### config.mk
export PLATFORM = ihp-sg13g2
export DESIGN_NAME = hw_accel_out_packer
export DESIGN_NICKNAME = d
export VERILOG_FILES = /design/src/rtl/hw_accel_pkg.sv /design/src/rtl/hw_accel_sync_fifo.sv /design/src/rtl/hw_accel_out_packer.sv
export SDC_FILE = /design/constraint.sdc
export NUM_CORES = 1
export LEC_CHECK = 0
export BUFFER_PORTS_ARGS = -buffer_cell sg13g2_buf_2
export CORE_UTILIZATION = 60
export DETAILED_ROUTE_END_ITERATION = 8
export PLACE_DENSITY = 0.85
export SLEW_MARGIN = 0
export SYNTH_ARGS = -nofsm -noshare
export SYNTH_HDL_FRONTEND = slang
export SYNTH_SLANG_ARGS = --single-unit
### constraint.sdc
create_clock -name clk -period 3.15 [get_ports clk]
set_input_delay 0.63 -clock clk [delete_from_list [all_inputs] [get_ports clk]]
set_output_delay 0.63 -clock clk [all_outputs]
set_load 0.02 [all_outputs]
### src/rtl/hw_accel_pkg.sv
// hw_accel_pkg: shared sizing constants and helpers for the hw_accel output path.
package hw_accel_pkg;
  localparam int DEF_IMG_WIDTH = 512;
  localparam int DEF_IMG_HEIGHT = 512;
  localparam int DEF_PIX_PER_WORD = 4;
  localparam int TOTAL_PIX = DEF_IMG_WIDTH * DEF_IMG_HEIGHT;
  localparam int PIX_CNT_W = $clog2(TOTAL_PIX + 1);
  localparam int LANE_W = $clog2(DEF_PIX_PER_WORD);
  function automatic int total_pix(int w, int h);
    return w * h;
  endfunction
  function automatic int pix_cnt_w(int total);
    return $clog2(total + 1);
  endfunction
  function automatic int lane_w(int ppw);
    return $clog2(ppw);
  endfunction
endpackage

### src/rtl/hw_accel_sync_fifo.sv
// hw_accel_sync_fifo: show-ahead synchronous FIFO; a push into a full FIFO is
// taken only when a pop frees a slot in the same cycle, otherwise it is dropped.
module hw_accel_sync_fifo #(
  parameter int WIDTH = 33,
  parameter int DEPTH = 16
) (
  input  logic             clk,
  input  logic             rst,
  input  logic             i_push,
  input  logic             i_pop,
  input  logic [WIDTH-1:0] i_data,
  output logic [WIDTH-1:0] o_data,
  output logic             o_valid,
  output logic             o_drop
);
  localparam int AW = $clog2(DEPTH);
  logic [WIDTH-1:0] r_mem [DEPTH];
  logic [AW-1:0] r_wp, r_rp;
  logic [AW:0] r_cnt;
  logic w_full, w_wr, w_rd;
  always_comb begin
    o_valid = r_cnt != '0;
    w_full = r_cnt == (AW+1)'(DEPTH);
    w_rd = i_pop && o_valid;
    w_wr = i_push && (!w_full || w_rd);
    o_drop = i_push && !w_wr;
    o_data = o_valid ? r_mem[r_rp] : '0;
  end
  always_ff @(posedge clk or posedge rst) begin
    if (rst) begin
      r_wp <= '0;
      r_rp <= '0;
      r_cnt <= '0;
    end else begin
      r_wp <= r_wp + AW'(w_wr);
      r_rp <= r_rp + AW'(w_rd);
      r_cnt <= r_cnt + (AW+1)'(w_wr) - (AW+1)'(w_rd);
    end
  end
  always_ff @(posedge clk) begin
    if (w_wr) r_mem[r_wp] <= i_data;
  end
endmodule

### src/rtl/hw_accel_out_packer.sv
// hw_accel_out_packer: packs the unstallable pixel stream into wide words,
// tags the frame's last word and buffers words for a valid/ready sink.
module hw_accel_out_packer
  import hw_accel_pkg::*;
#(
  parameter int DATA_WIDTH = 8,
  parameter int IMG_WIDTH = DEF_IMG_WIDTH,
  parameter int IMG_HEIGHT = DEF_IMG_HEIGHT,
  parameter int PIX_PER_WORD = DEF_PIX_PER_WORD,
  parameter int FIFO_DEPTH = 16
) (
  input  logic                                      clk,
  input  logic                                      rst,
  input  logic                                      frame_start,
  input  logic [DATA_WIDTH-1:0]                     pixel_in,
  input  logic                                      pixel_in_valid,
  output logic [DATA_WIDTH*PIX_PER_WORD-1:0]        word_out,
  output logic                                      word_out_valid,
  input  logic                                      word_out_ready,
  output logic                                      word_out_last,
  output logic                                      frame_done,
  output logic                                      overflow,
  output logic [$clog2(IMG_WIDTH*IMG_HEIGHT+1)-1:0] pixel_count
);
  localparam int TOTAL = total_pix(IMG_WIDTH, IMG_HEIGHT);
  localparam int CW = pix_cnt_w(TOTAL);
  localparam int LW = lane_w(PIX_PER_WORD);
  localparam int WW = DATA_WIDTH * PIX_PER_WORD;
  logic [CW-1:0] r_cnt, w_cnt_base, w_cnt_next;
  logic [LW-1:0] r_lane, w_lane_base;
  logic [WW-1:0] r_acc, w_acc_base, w_acc_next, r_pack_word;
  logic r_pack_v, r_pack_last, r_ovf, r_done;
  logic w_accept, w_last, w_close, w_drop, w_valid;
  logic [WW:0] w_head;
  // frame_start restarts counting in the same cycle so a coincident pixel becomes pixel 0
  always_comb begin
    w_cnt_base = frame_start ? '0 : r_cnt;
    w_lane_base = frame_start ? '0 : r_lane;
    w_acc_base = frame_start ? '0 : r_acc;
    w_accept = pixel_in_valid && (w_cnt_base != CW'(TOTAL));
    w_cnt_next = w_cnt_base + CW'(w_accept);
    w_acc_next = w_acc_base | (WW'(pixel_in) << (w_lane_base * DATA_WIDTH));
    w_last = w_cnt_next == CW'(TOTAL);
    w_close = w_accept && (w_lane_base == LW'(PIX_PER_WORD - 1) || w_last);
  end
  always_ff @(posedge clk or posedge rst) begin
    if (rst) begin
      r_cnt <= '0;
      r_lane <= '0;
      r_acc <= '0;
      r_pack_v <= 1'b0;
      r_pack_word <= '0;
      r_pack_last <= 1'b0;
      r_ovf <= 1'b0;
      r_done <= 1'b0;
    end else begin
      r_cnt <= w_cnt_next;
      r_lane <= w_close ? '0 : w_lane_base + LW'(w_accept);
      r_acc <= w_close ? '0 : (w_accept ? w_acc_next : w_acc_base);
      r_pack_v <= w_close;
      if (w_close) begin
        r_pack_word <= w_acc_next;
        r_pack_last <= w_last;
      end
      r_ovf <= !frame_start && (r_ovf || w_drop);
      r_done <= w_valid && word_out_ready && w_head[WW];
    end
  end
  hw_accel_sync_fifo #(
    .WIDTH(WW + 1),
    .DEPTH(FIFO_DEPTH)
  ) u_fifo (
    .clk(clk),
    .rst(rst),
    .i_push(r_pack_v),
    .i_pop(word_out_ready),
    .i_data({r_pack_last, r_pack_word}),
    .o_data(w_head),
    .o_valid(w_valid),
    .o_drop(w_drop)
  );
  assign word_out = w_head[WW-1:0];
  assign word_out_last = w_head[WW];
  assign word_out_valid = w_valid;
  assign frame_done = r_done;
  assign overflow = r_ovf;
  assign pixel_count = r_cnt;
endmodule

# Yosys cells after proc, flatten, opt, wreduce, memory -nomap -nowiden
# Memories as Yosys holds them, arrays and structs flattened.
# Index checks and enable logic that the tools add are counted.
[op_classes] add_sub_neg=6 n_eq_ne=4 shifts=1 mux=9 n_bitwise=1 n_reduce_logical=14
[ops] op="$mux 32" count=3
[ops] op="$mux 33" count=1
[ops] op="$or 32x32->32" count=1
[ops] op="$shl 8x5->32" count=1
[ops] op="$add 19x1->19" count=1
[ops] op="$eq 19x19->1 const B" count=1
[ops] op="$mux 19" count=1
[ops] op="$ne 19x19->1 const B" count=1
[ops] op="$add 4x1->4" count=2
[ops] op="$logic_and 1x1->1" count=7
[ops] op="$add 5x1->5" count=1
[ops] op="$eq 5x5->1 const B" count=1
[ops] op="$reduce_bool 5->1" count=1
[ops] op="$sub 5x1->5" count=1
[ops] op="$mux 2" count=2
[ops] op="$logic_not 1->1" count=3
[ops] op="$logic_or 1x1->1" count=3
[ops] op="$add 2x1->2" count=1
[ops] op="$eq 2x2->1 const B" count=1
[ops] op="$mux 1" count=2
[totals] regBits=102 mem_bits_rw=528 in_bits=13 output_inout_bits=55 n_memories=1
[mem_list] memory="u_fifo.r_mem" depth=16 width=33 rd=1 rd_ports_with_merged_regs=0 write_ports=1 line="hw_accel_sync_fifo.sv:17" text="logic [WIDTH-1:0] r_mem [DEPTH];"

# Logic depth before layout (Yosys ltp)
# Gate-level depths: netlist of run 1.
[logic_depth] word_depth=8 mapped_depth=12 depth_no_buf=6

# Hierarchy
# From an unflattened synthesis of run 1, not the netlist that was laid out.
[hier_totals] hier_cells=2063 hier_area_um2=54576.8
[modules_own_cells] mod="hw_accel_sync_fifo" n_inst=1 cells_each=1657 area_each_um2=47274.2 seq_area_each_um2=26502.9
[modules_own_cells] mod="hw_accel_out_packer" n_inst=1 cells_each=406 area_each_um2=7302.6 seq_area_each_um2=4360.0

# Worst setup path before layout of run 1
# OpenSTA, ideal clock, no wires.
[synth_timing] path_kind="register -> output" from="register u_fifo.r_rp[0]" to="output word_out[10]" arrival_ps=1210 slack_ps=1310 path_stages_with_launch=8 path_buffers=4 cell_sequence="dfrbpq_1 buf_1 buf_2 buf_2 buf_2 mux4_1 mux4_1 and2_1"
[synth_via] elab_chain_cells=2
[synth_rtl] item="start, declared" line="hw_accel_sync_fifo.sv:18" text="logic [AW-1:0] r_wp, r_rp;"
[synth_rtl] item="start signal, assigned" line="hw_accel_sync_fifo.sv:36" text="r_rp <= r_rp + AW'(w_rd);"
[synth_rtl] item="$mem_v2 16x33"
[synth_rtl] item="$mux 33" line="hw_accel_sync_fifo.sv:27" text="o_data = o_valid ? r_mem[r_rp] : '0;"
[synth_rtl] item="end, declared" line="hw_accel_out_packer.sv:17" text="output logic [DATA_WIDTH*PIX_PER_WORD-1:0] word_out,"
# Every way passes these cells.

# Worst setup path after layout of run 1
[layout_timing] from="register u_fifo.r_rp[0]" to="output word_out[3]"
# The elaborated chain is that of the path after synthesis.

==> results by group, run 1 <==
Setup path
  • WS Path Type: flip-flop to output port
  • Worst setup SP type: flip-flop
  • Worst path required time: 2.52 ns
  • Crit path max-delay family: buffers and inverters
  • Buffers & Inverters on Critical Path: 4
  • Crit-path max FO: 8
  • Crit path depth: 7
  • R2R cell count: 6
  • RR Endpoint: u_fifo.r_mem[6][24]
  • Worst setup path startpoint: u_fifo.r_rp[0]
  • Worst r2r src: u_fifo.r_cnt[3]
  • CP endpoint kind: output port
  • R2R Setup Slk: 1.13 ns
  • Arr. time, crit path: 2.13 ns
  • Crit path capture: word_out[3]
  • Critical path's slowest cell: dfrbpq_1
  • Cell Chain, Critical Path: buf_2 -> buf_1 -> buf_1 -> mux4_1 -> mux4_1 -> and2_1 -> buf_2
  • Max incr delay on CP: 0.34 ns

CTS
  • Clock Latency Late Sink: 0.33 ns
  • H-tree depth: 4
  • Post-CTS Hold Fix Bufs: 0
  • Num CTS Buffers: 96
  • Clock Sinks: 630
  • Clock Pin Slew Worst Setup and Hold Paths: 0.02 ns
  • CTS tree: done
  • CTS max path bufs: 3
  • Post-CTS Resized: 0
  • Root Driver: buf_16
  • # Post-CTS Setup Buffers: 0

Yosys
  • Cell variety after synth: 35
  • Mapped Cells: 2004
  • Mean post-synth cell area: 26.62 sq um
  • Post-synthesis cell area: 0.05335 sq mm
  • Ys Warns: 1
  • Synth Register Bits: 630
  • Sequential share of the synthesized area: 57.85%
  • Yosys top cell by area: dfrbpq_1
  • Top cells by count, synth: 630 x dfrbpq_1, 559 x mux2_1, 156 x mux4_1
  • Count leader, synth: dfrbpq_1
  • Top-area cell type share of the netlist area: 57.85%
  • Commonest register cell after synthesis: dfrbpq_1
  • Top area cells in the synthesized netlist: dfrbpq_1 58%, mux2_1 19%, mux4_1 11%, buf_4 1.7%, buf_1 1.6%

Placed design
  • Dpl ws: 0.6568 ns
  • Cell count after placement: 2630
  • Final GP Congestion: 0.4886
  • PortBufs: 67
  • Post-DP HPWL: 68650 microns

Layout
  • Synth-to-layout area growth: 15.72%
  • Fin cells: 2728
  • Number of diodes: 0
  • Layout net count: 2741
  • Share of cells above drive strength 1: 7.295%

Power and ir drop
  • Power Dens Cells: 362.0 mW/mm^2
  • Design Power: 22.35 mW
  • Maximum VDD drop: 5191 uV
  • Pleak: 2112 nW

Timing
  • Max-fanout violation count: 1
  • Final clock skew: 0.007263 ns
  • Max Slew Vio Count: 0
  • Fmax: 361.7 MHz
  • Worst-Margin Slew: 0.7849 ns
  • Unrepaired setup endpoints after global routing: no
  • Slew HR: 68.70%
  • Final period util: 87.77%
  • Fin. Hold Viols: 0
  • Setup WS post-layout: 0.3852 ns
  • Final setup viols: 0
  • Fin crit period: 2.765 ns
  • Setup TNS: 0 ns

Die
  • Tap Cells: 0
  • I/O pin total: 68
  • # rows: 78
  • Initial Utilization: 60.80%
  • Core Area: 0.08774 sq mm
  • DIE HEIGHT: 333.2 microns
  • Die W: 333.2 microns
  • Die area: 0.1110 sq mm

Routing
  • Wire length per cell: 34.70 microns
  • Vias/cell: 6.403
  • Drt total wl: 94660 microns
  • Vias post-DR: 17470
  • Final ANT Viol Nets: 0
  • DRT iter0 DRCs: 975
  • Pre-antenna DRT Iters: 5
  • Remaining DRCs: 0

GRT
  • First-pass GRT wire length: 145100 microns
  • Vias in the first global route: 18930
  • Largest net degree at the start of global routing: 17
  • All-layer global routing usage: 11.10%
  • Global route overflow: 0
  • Initial antenna violation count: 0

Flow run
  • Maxcap violations: 0

Worst hold path
  • Hold path depth: 1
  • Hold/Removal Path Class: flip-flop to flip-flop

Status
  • Failing checks: fanout limit
  • Outcome: finished, violations left
final cells by class:
| class | count | area, sq um |
|---|---|---|
| Inverter | 21 | 143.3 |
| Tie cell | 528 | 3832 |
| Fill cell | 3342 | 26010 |
| Clock buffer | 97 | 4400 |
| Multi-Input combinational cell | 1114 | 19830 |
| Clock inverter | 1 | 7.258 |
| Timing Repair Buffer | 337 | 2651 |
| Sequential cell | 630 | 30860 |
state kept, by name, indices dropped and copies added (netlist names):
name          cells
r_acc            32
pixel_count      19
r_pack_last       1
u_fifo.r_mem    528
r_pack_v          1
overflow          1
r_lane            2
u_fifo.r_wp       4
u_fifo.r_cnt      5
r_pack_word      32
frame_done        1
u_fifo.r_rp       4
power by group:
group	switching [mW]	internal (mW)
clock network	2.31	4.47
registers	0.258	11.3
logic	1.50	2.48
layout by cell type (no fill, tap or decap), types with 21 or more instances in the layout:
master    count
nor2_1       21
nand2_1      93
buf_1       239
o21ai_1      48
tiehi       528
mux4_1      156
a21oi_1      39
mux2_1      559
and2_1       52
buf_2        93
dfrbpq_1    630
buf_16       97
nor2b_1      21
through the flow:
stage          utilization (%)  hold slack [ns]  instance area (sq um)
2_1_floorplan                -           0.2649                  57170
5_1_grt                  70.35           0.2974                  61730
4_1_cts                  70.35           0.2836                  61730
3_5_place_dp             65.33           0.2772                  57320
3_3_place_gp             65.33           0.2757                  57320
6_report                 70.35           0.2826                  61730
cell families after synthesis:
logic type                Yosys count  synth area share, %
DFF                               630                57.85
and+or+nand+nor                   267                4.428
other                               1              0.01360
AOI/OAI and AO/OA                 116                2.162
buffers and inverters             259                4.952
xor gates and xnor gates           16               0.4353
muxes                             715                30.15
worst min path at each step:
stage	from	end	slack, ns
2_1_floorplan	r_acc[24]	r_acc[24]	0.26
3_3_place_gp	r_acc[28]	r_acc[28]	0.28
3_5_place_dp	r_acc[28]	r_acc[28]	0.28
4_1_cts	r_acc[28]	r_acc[28]	0.28
5_1_grt	r_acc[30]	r_acc[30]	0.30
6_report	r_acc[28]	r_acc[28]	0.28
per-layer routing:
metal	GRT usage, %	share of wire [%]	wire, microns	vias to the layer above
Metal5	0	0.022	21	-
Metal4	0.1909	2.3	2131	5
Metal3	17.16	43	40930	303
Metal2	28.14	54	51570	8354
Metal1	-	-	-	8805
No activity file was read; power rests on OpenSTA's default activity.
==> run 2: changes to the inputs <==
==> constraint.sdc (replaced) <==
create_clock -name clk -period 3.15 [get_ports clk]
set_input_delay 0.1575 -clock clk [delete_from_list [all_inputs] [get_ports clk]]
set_output_delay 0.1575 -clock clk [all_outputs]
set_load 0.02 [all_outputs]
==> results by group, run 2 (synthesis gave the netlist of run 1 again) <==
Placed design
  • Post-DP HPWL: 69450 microns
  • PortBufs: 67
  • Dpl cell area: 0.05723 sq mm
  • Cell count after placement: 2622
  • Final GP Congestion: 0.4791

Timing
  • Setup TNS: 0 ns
  • Worst-Margin Slew: 0.7320 ns
  • Max-fanout violation count: 1
  • Final setup viols: 0
  • Fin. Hold Viols: 0
  • Fmax: 428.1 MHz
  • Final clock skew: 0.01272 ns
  • Max Slew Vio Count: 0
  • Unrepaired setup endpoints after global routing: no
  • Fin crit period: 2.336 ns
  • Final period util: 74.16%
  • Slew HR: 70.81%

Layout
  • Commonest non-fill, non-tap cell in the layout: dfrbpq_1
  • Share of cells above drive strength 1: 6.833%
  • Most frequent cells in the layout: 630 x dfrbpq_1, 559 x mux2_1, 528 x tiehi, 244 x buf_1, 156 x mux4_1
  • Filler instances: 3433
  • Largest regs: u_fifo.r_mem x528, r_acc x32, r_pack_word x32
  • Max reg flops: 528
  • Layout net count: 2735
  • Design Area, Final: 0.06167 sq mm
  • Biggest register: u_fifo.r_mem
  • Synth-to-layout area growth: 15.59%
  • Number of diodes: 0
  • Fin cells: 2722

CTS
  • Num CTS Buffers: 96
  • Post-CTS Resized: 0
  • Root Driver: buf_16
  • # Post-CTS Setup Buffers: 0
  • Clock Sinks: 630
  • CTS max path bufs: 3
  • H-tree depth: 4
  • Clock Pin Slew Worst Setup and Hold Paths: 0.02 ns
  • Clock Latency Late Sink: 0.34 ns
  • CTS tree: done

Routing
  • DRT iter0 DRCs: 905
  • WL Metal2: 52770 microns
  • Vias post-DR: 17600
  • Vias/cell: 6.464
  • Drt total wl: 96600 microns
  • Pre-antenna DRT Iters: 5
  • Remaining DRCs: 0
  • DR WL Metal3: 41700 microns
  • Wire length per cell: 35.49 microns
  • Final ANT Viol Nets: 0
  • WL Metal4: 2130 microns

GRT
  • Largest net degree at the start of global routing: 17
  • First-pass GRT wire length: 145400 microns
  • Global route overflow: 0
  • Initial antenna violation count: 0
  • Vias in the first global route: 18840
  • All-layer global routing usage: 11.29%

Die
  • Die W: 333.2 microns
  • DIE HEIGHT: 333.2 microns
  • I/O pin total: 68
  • Initial Utilization: 60.80%
  • # rows: 78
  • Tap Cells: 0
  • Die area: 0.1110 sq mm
  • Core Area: 0.08774 sq mm

Power and ir drop
  • Power Dens Cells: 362.5 mW/mm^2
  • Maximum VDD drop: 4318 uV
  • Pleak: 2095 nW

Setup path
  • Arr. time, crit path: 2.18 ns
  • Buffers & Inverters on Critical Path: 3
  • CP endpoint kind: output port
  • Worst setup SP type: flip-flop
  • Crit path max-delay family: buffers and inverters
  • Cell Chain, Critical Path: buf_1 -> buf_1 -> mux4_1 -> mux4_1 -> and2_1 -> buf_2
  • Max incr delay on CP: 0.42 ns
  • Critical path's slowest cell: buf_1
  • Worst r2r src: u_fifo.r_cnt[1]
  • Worst path required time: 2.99 ns
  • Worst setup path startpoint: u_fifo.r_rp[2]
  • Crit-path max FO: 8
  • WS Path Type: flip-flop to output port

Status
  • Failing checks: fanout limit
  • Outcome: finished, violations left

Worst hold path
  • Worst Hold Launch: pixel_in[1]
  • Hold/Removal Path Class: primary input to flip-flop

Flow run
  • Maxcap violations: 0
## run 2: final timing paths
path / slack (ns) / to / depth (start not counted)
worst max-delay path: 0.81 / word_out[29] / 6
worst min-delay path: 0.13 / r_pack_word[25] / 3
worst max register to register: 1.03 / u_fifo.r_mem[1][12] / 7
worst min register to register: 0.29 / r_acc[26] / 1
max in group asynchronous: 2.17 / r_acc[13] / 5
min in group asynchronous: 0.20 / overflow / 2
## run 2: layer usage
| metal | share of wire [%] | global-route usage (%) |
|---|---|---|
| Metal5 | 0.0041 | 0 |
| Metal2 | 55 | 28.58 |
| Metal4 | 2.2 | 0.1298 |
| Metal3 | 43 | 17.52 |
## run 2: stage by stage
stage | hold slack [ns] | setup WS, ns | utilization [%] | power (mW)
after floorplan | 0.2649 | 1.030 | - | 14.89
after global routing | 0.05840 | 0.6596 | 70.28 | 22.84
after detailed placement | 0.2777 | 1.024 | 65.22 | 15.60
after CTS | 0.05351 | 0.7715 | 70.28 | 22.33
after global placement | 0.2747 | 1.131 | 65.22 | 15.54
final | 0.1257 | 0.8139 | 70.28 | 22.36
## run 2: repair_timing
item	in CTS	in global routing
hold buffers	2	0
setup endpoints to repair	0	0
hold endpoints to repair	3	0
## run 2: tightest hold or removal path, delay by kind of cell
family          cells  cell delay [ns]
compound gates      2             0.17
buf+inv             1             0.09
## run 2: area by class of cell
cell class	count	area [sq um]	share of cell area, %
Clock buffer	97	4400	7.135
Tie cell	528	3832	6.214
Clock inverter	1	7.258	0.01177
Inverter	21	143.3	0.2324
Timing Repair Buffer	331	2586	4.193
Multi-Input combinational cell	1114	19830	32.17
Sequential cell	630	30860	50.05
## run 2: power by group
part	internal [mW]	switching [mW]
sequential	11.3	0.267
combinational	2.47	1.51
clock	4.47	2.31
total	18.3	4.09
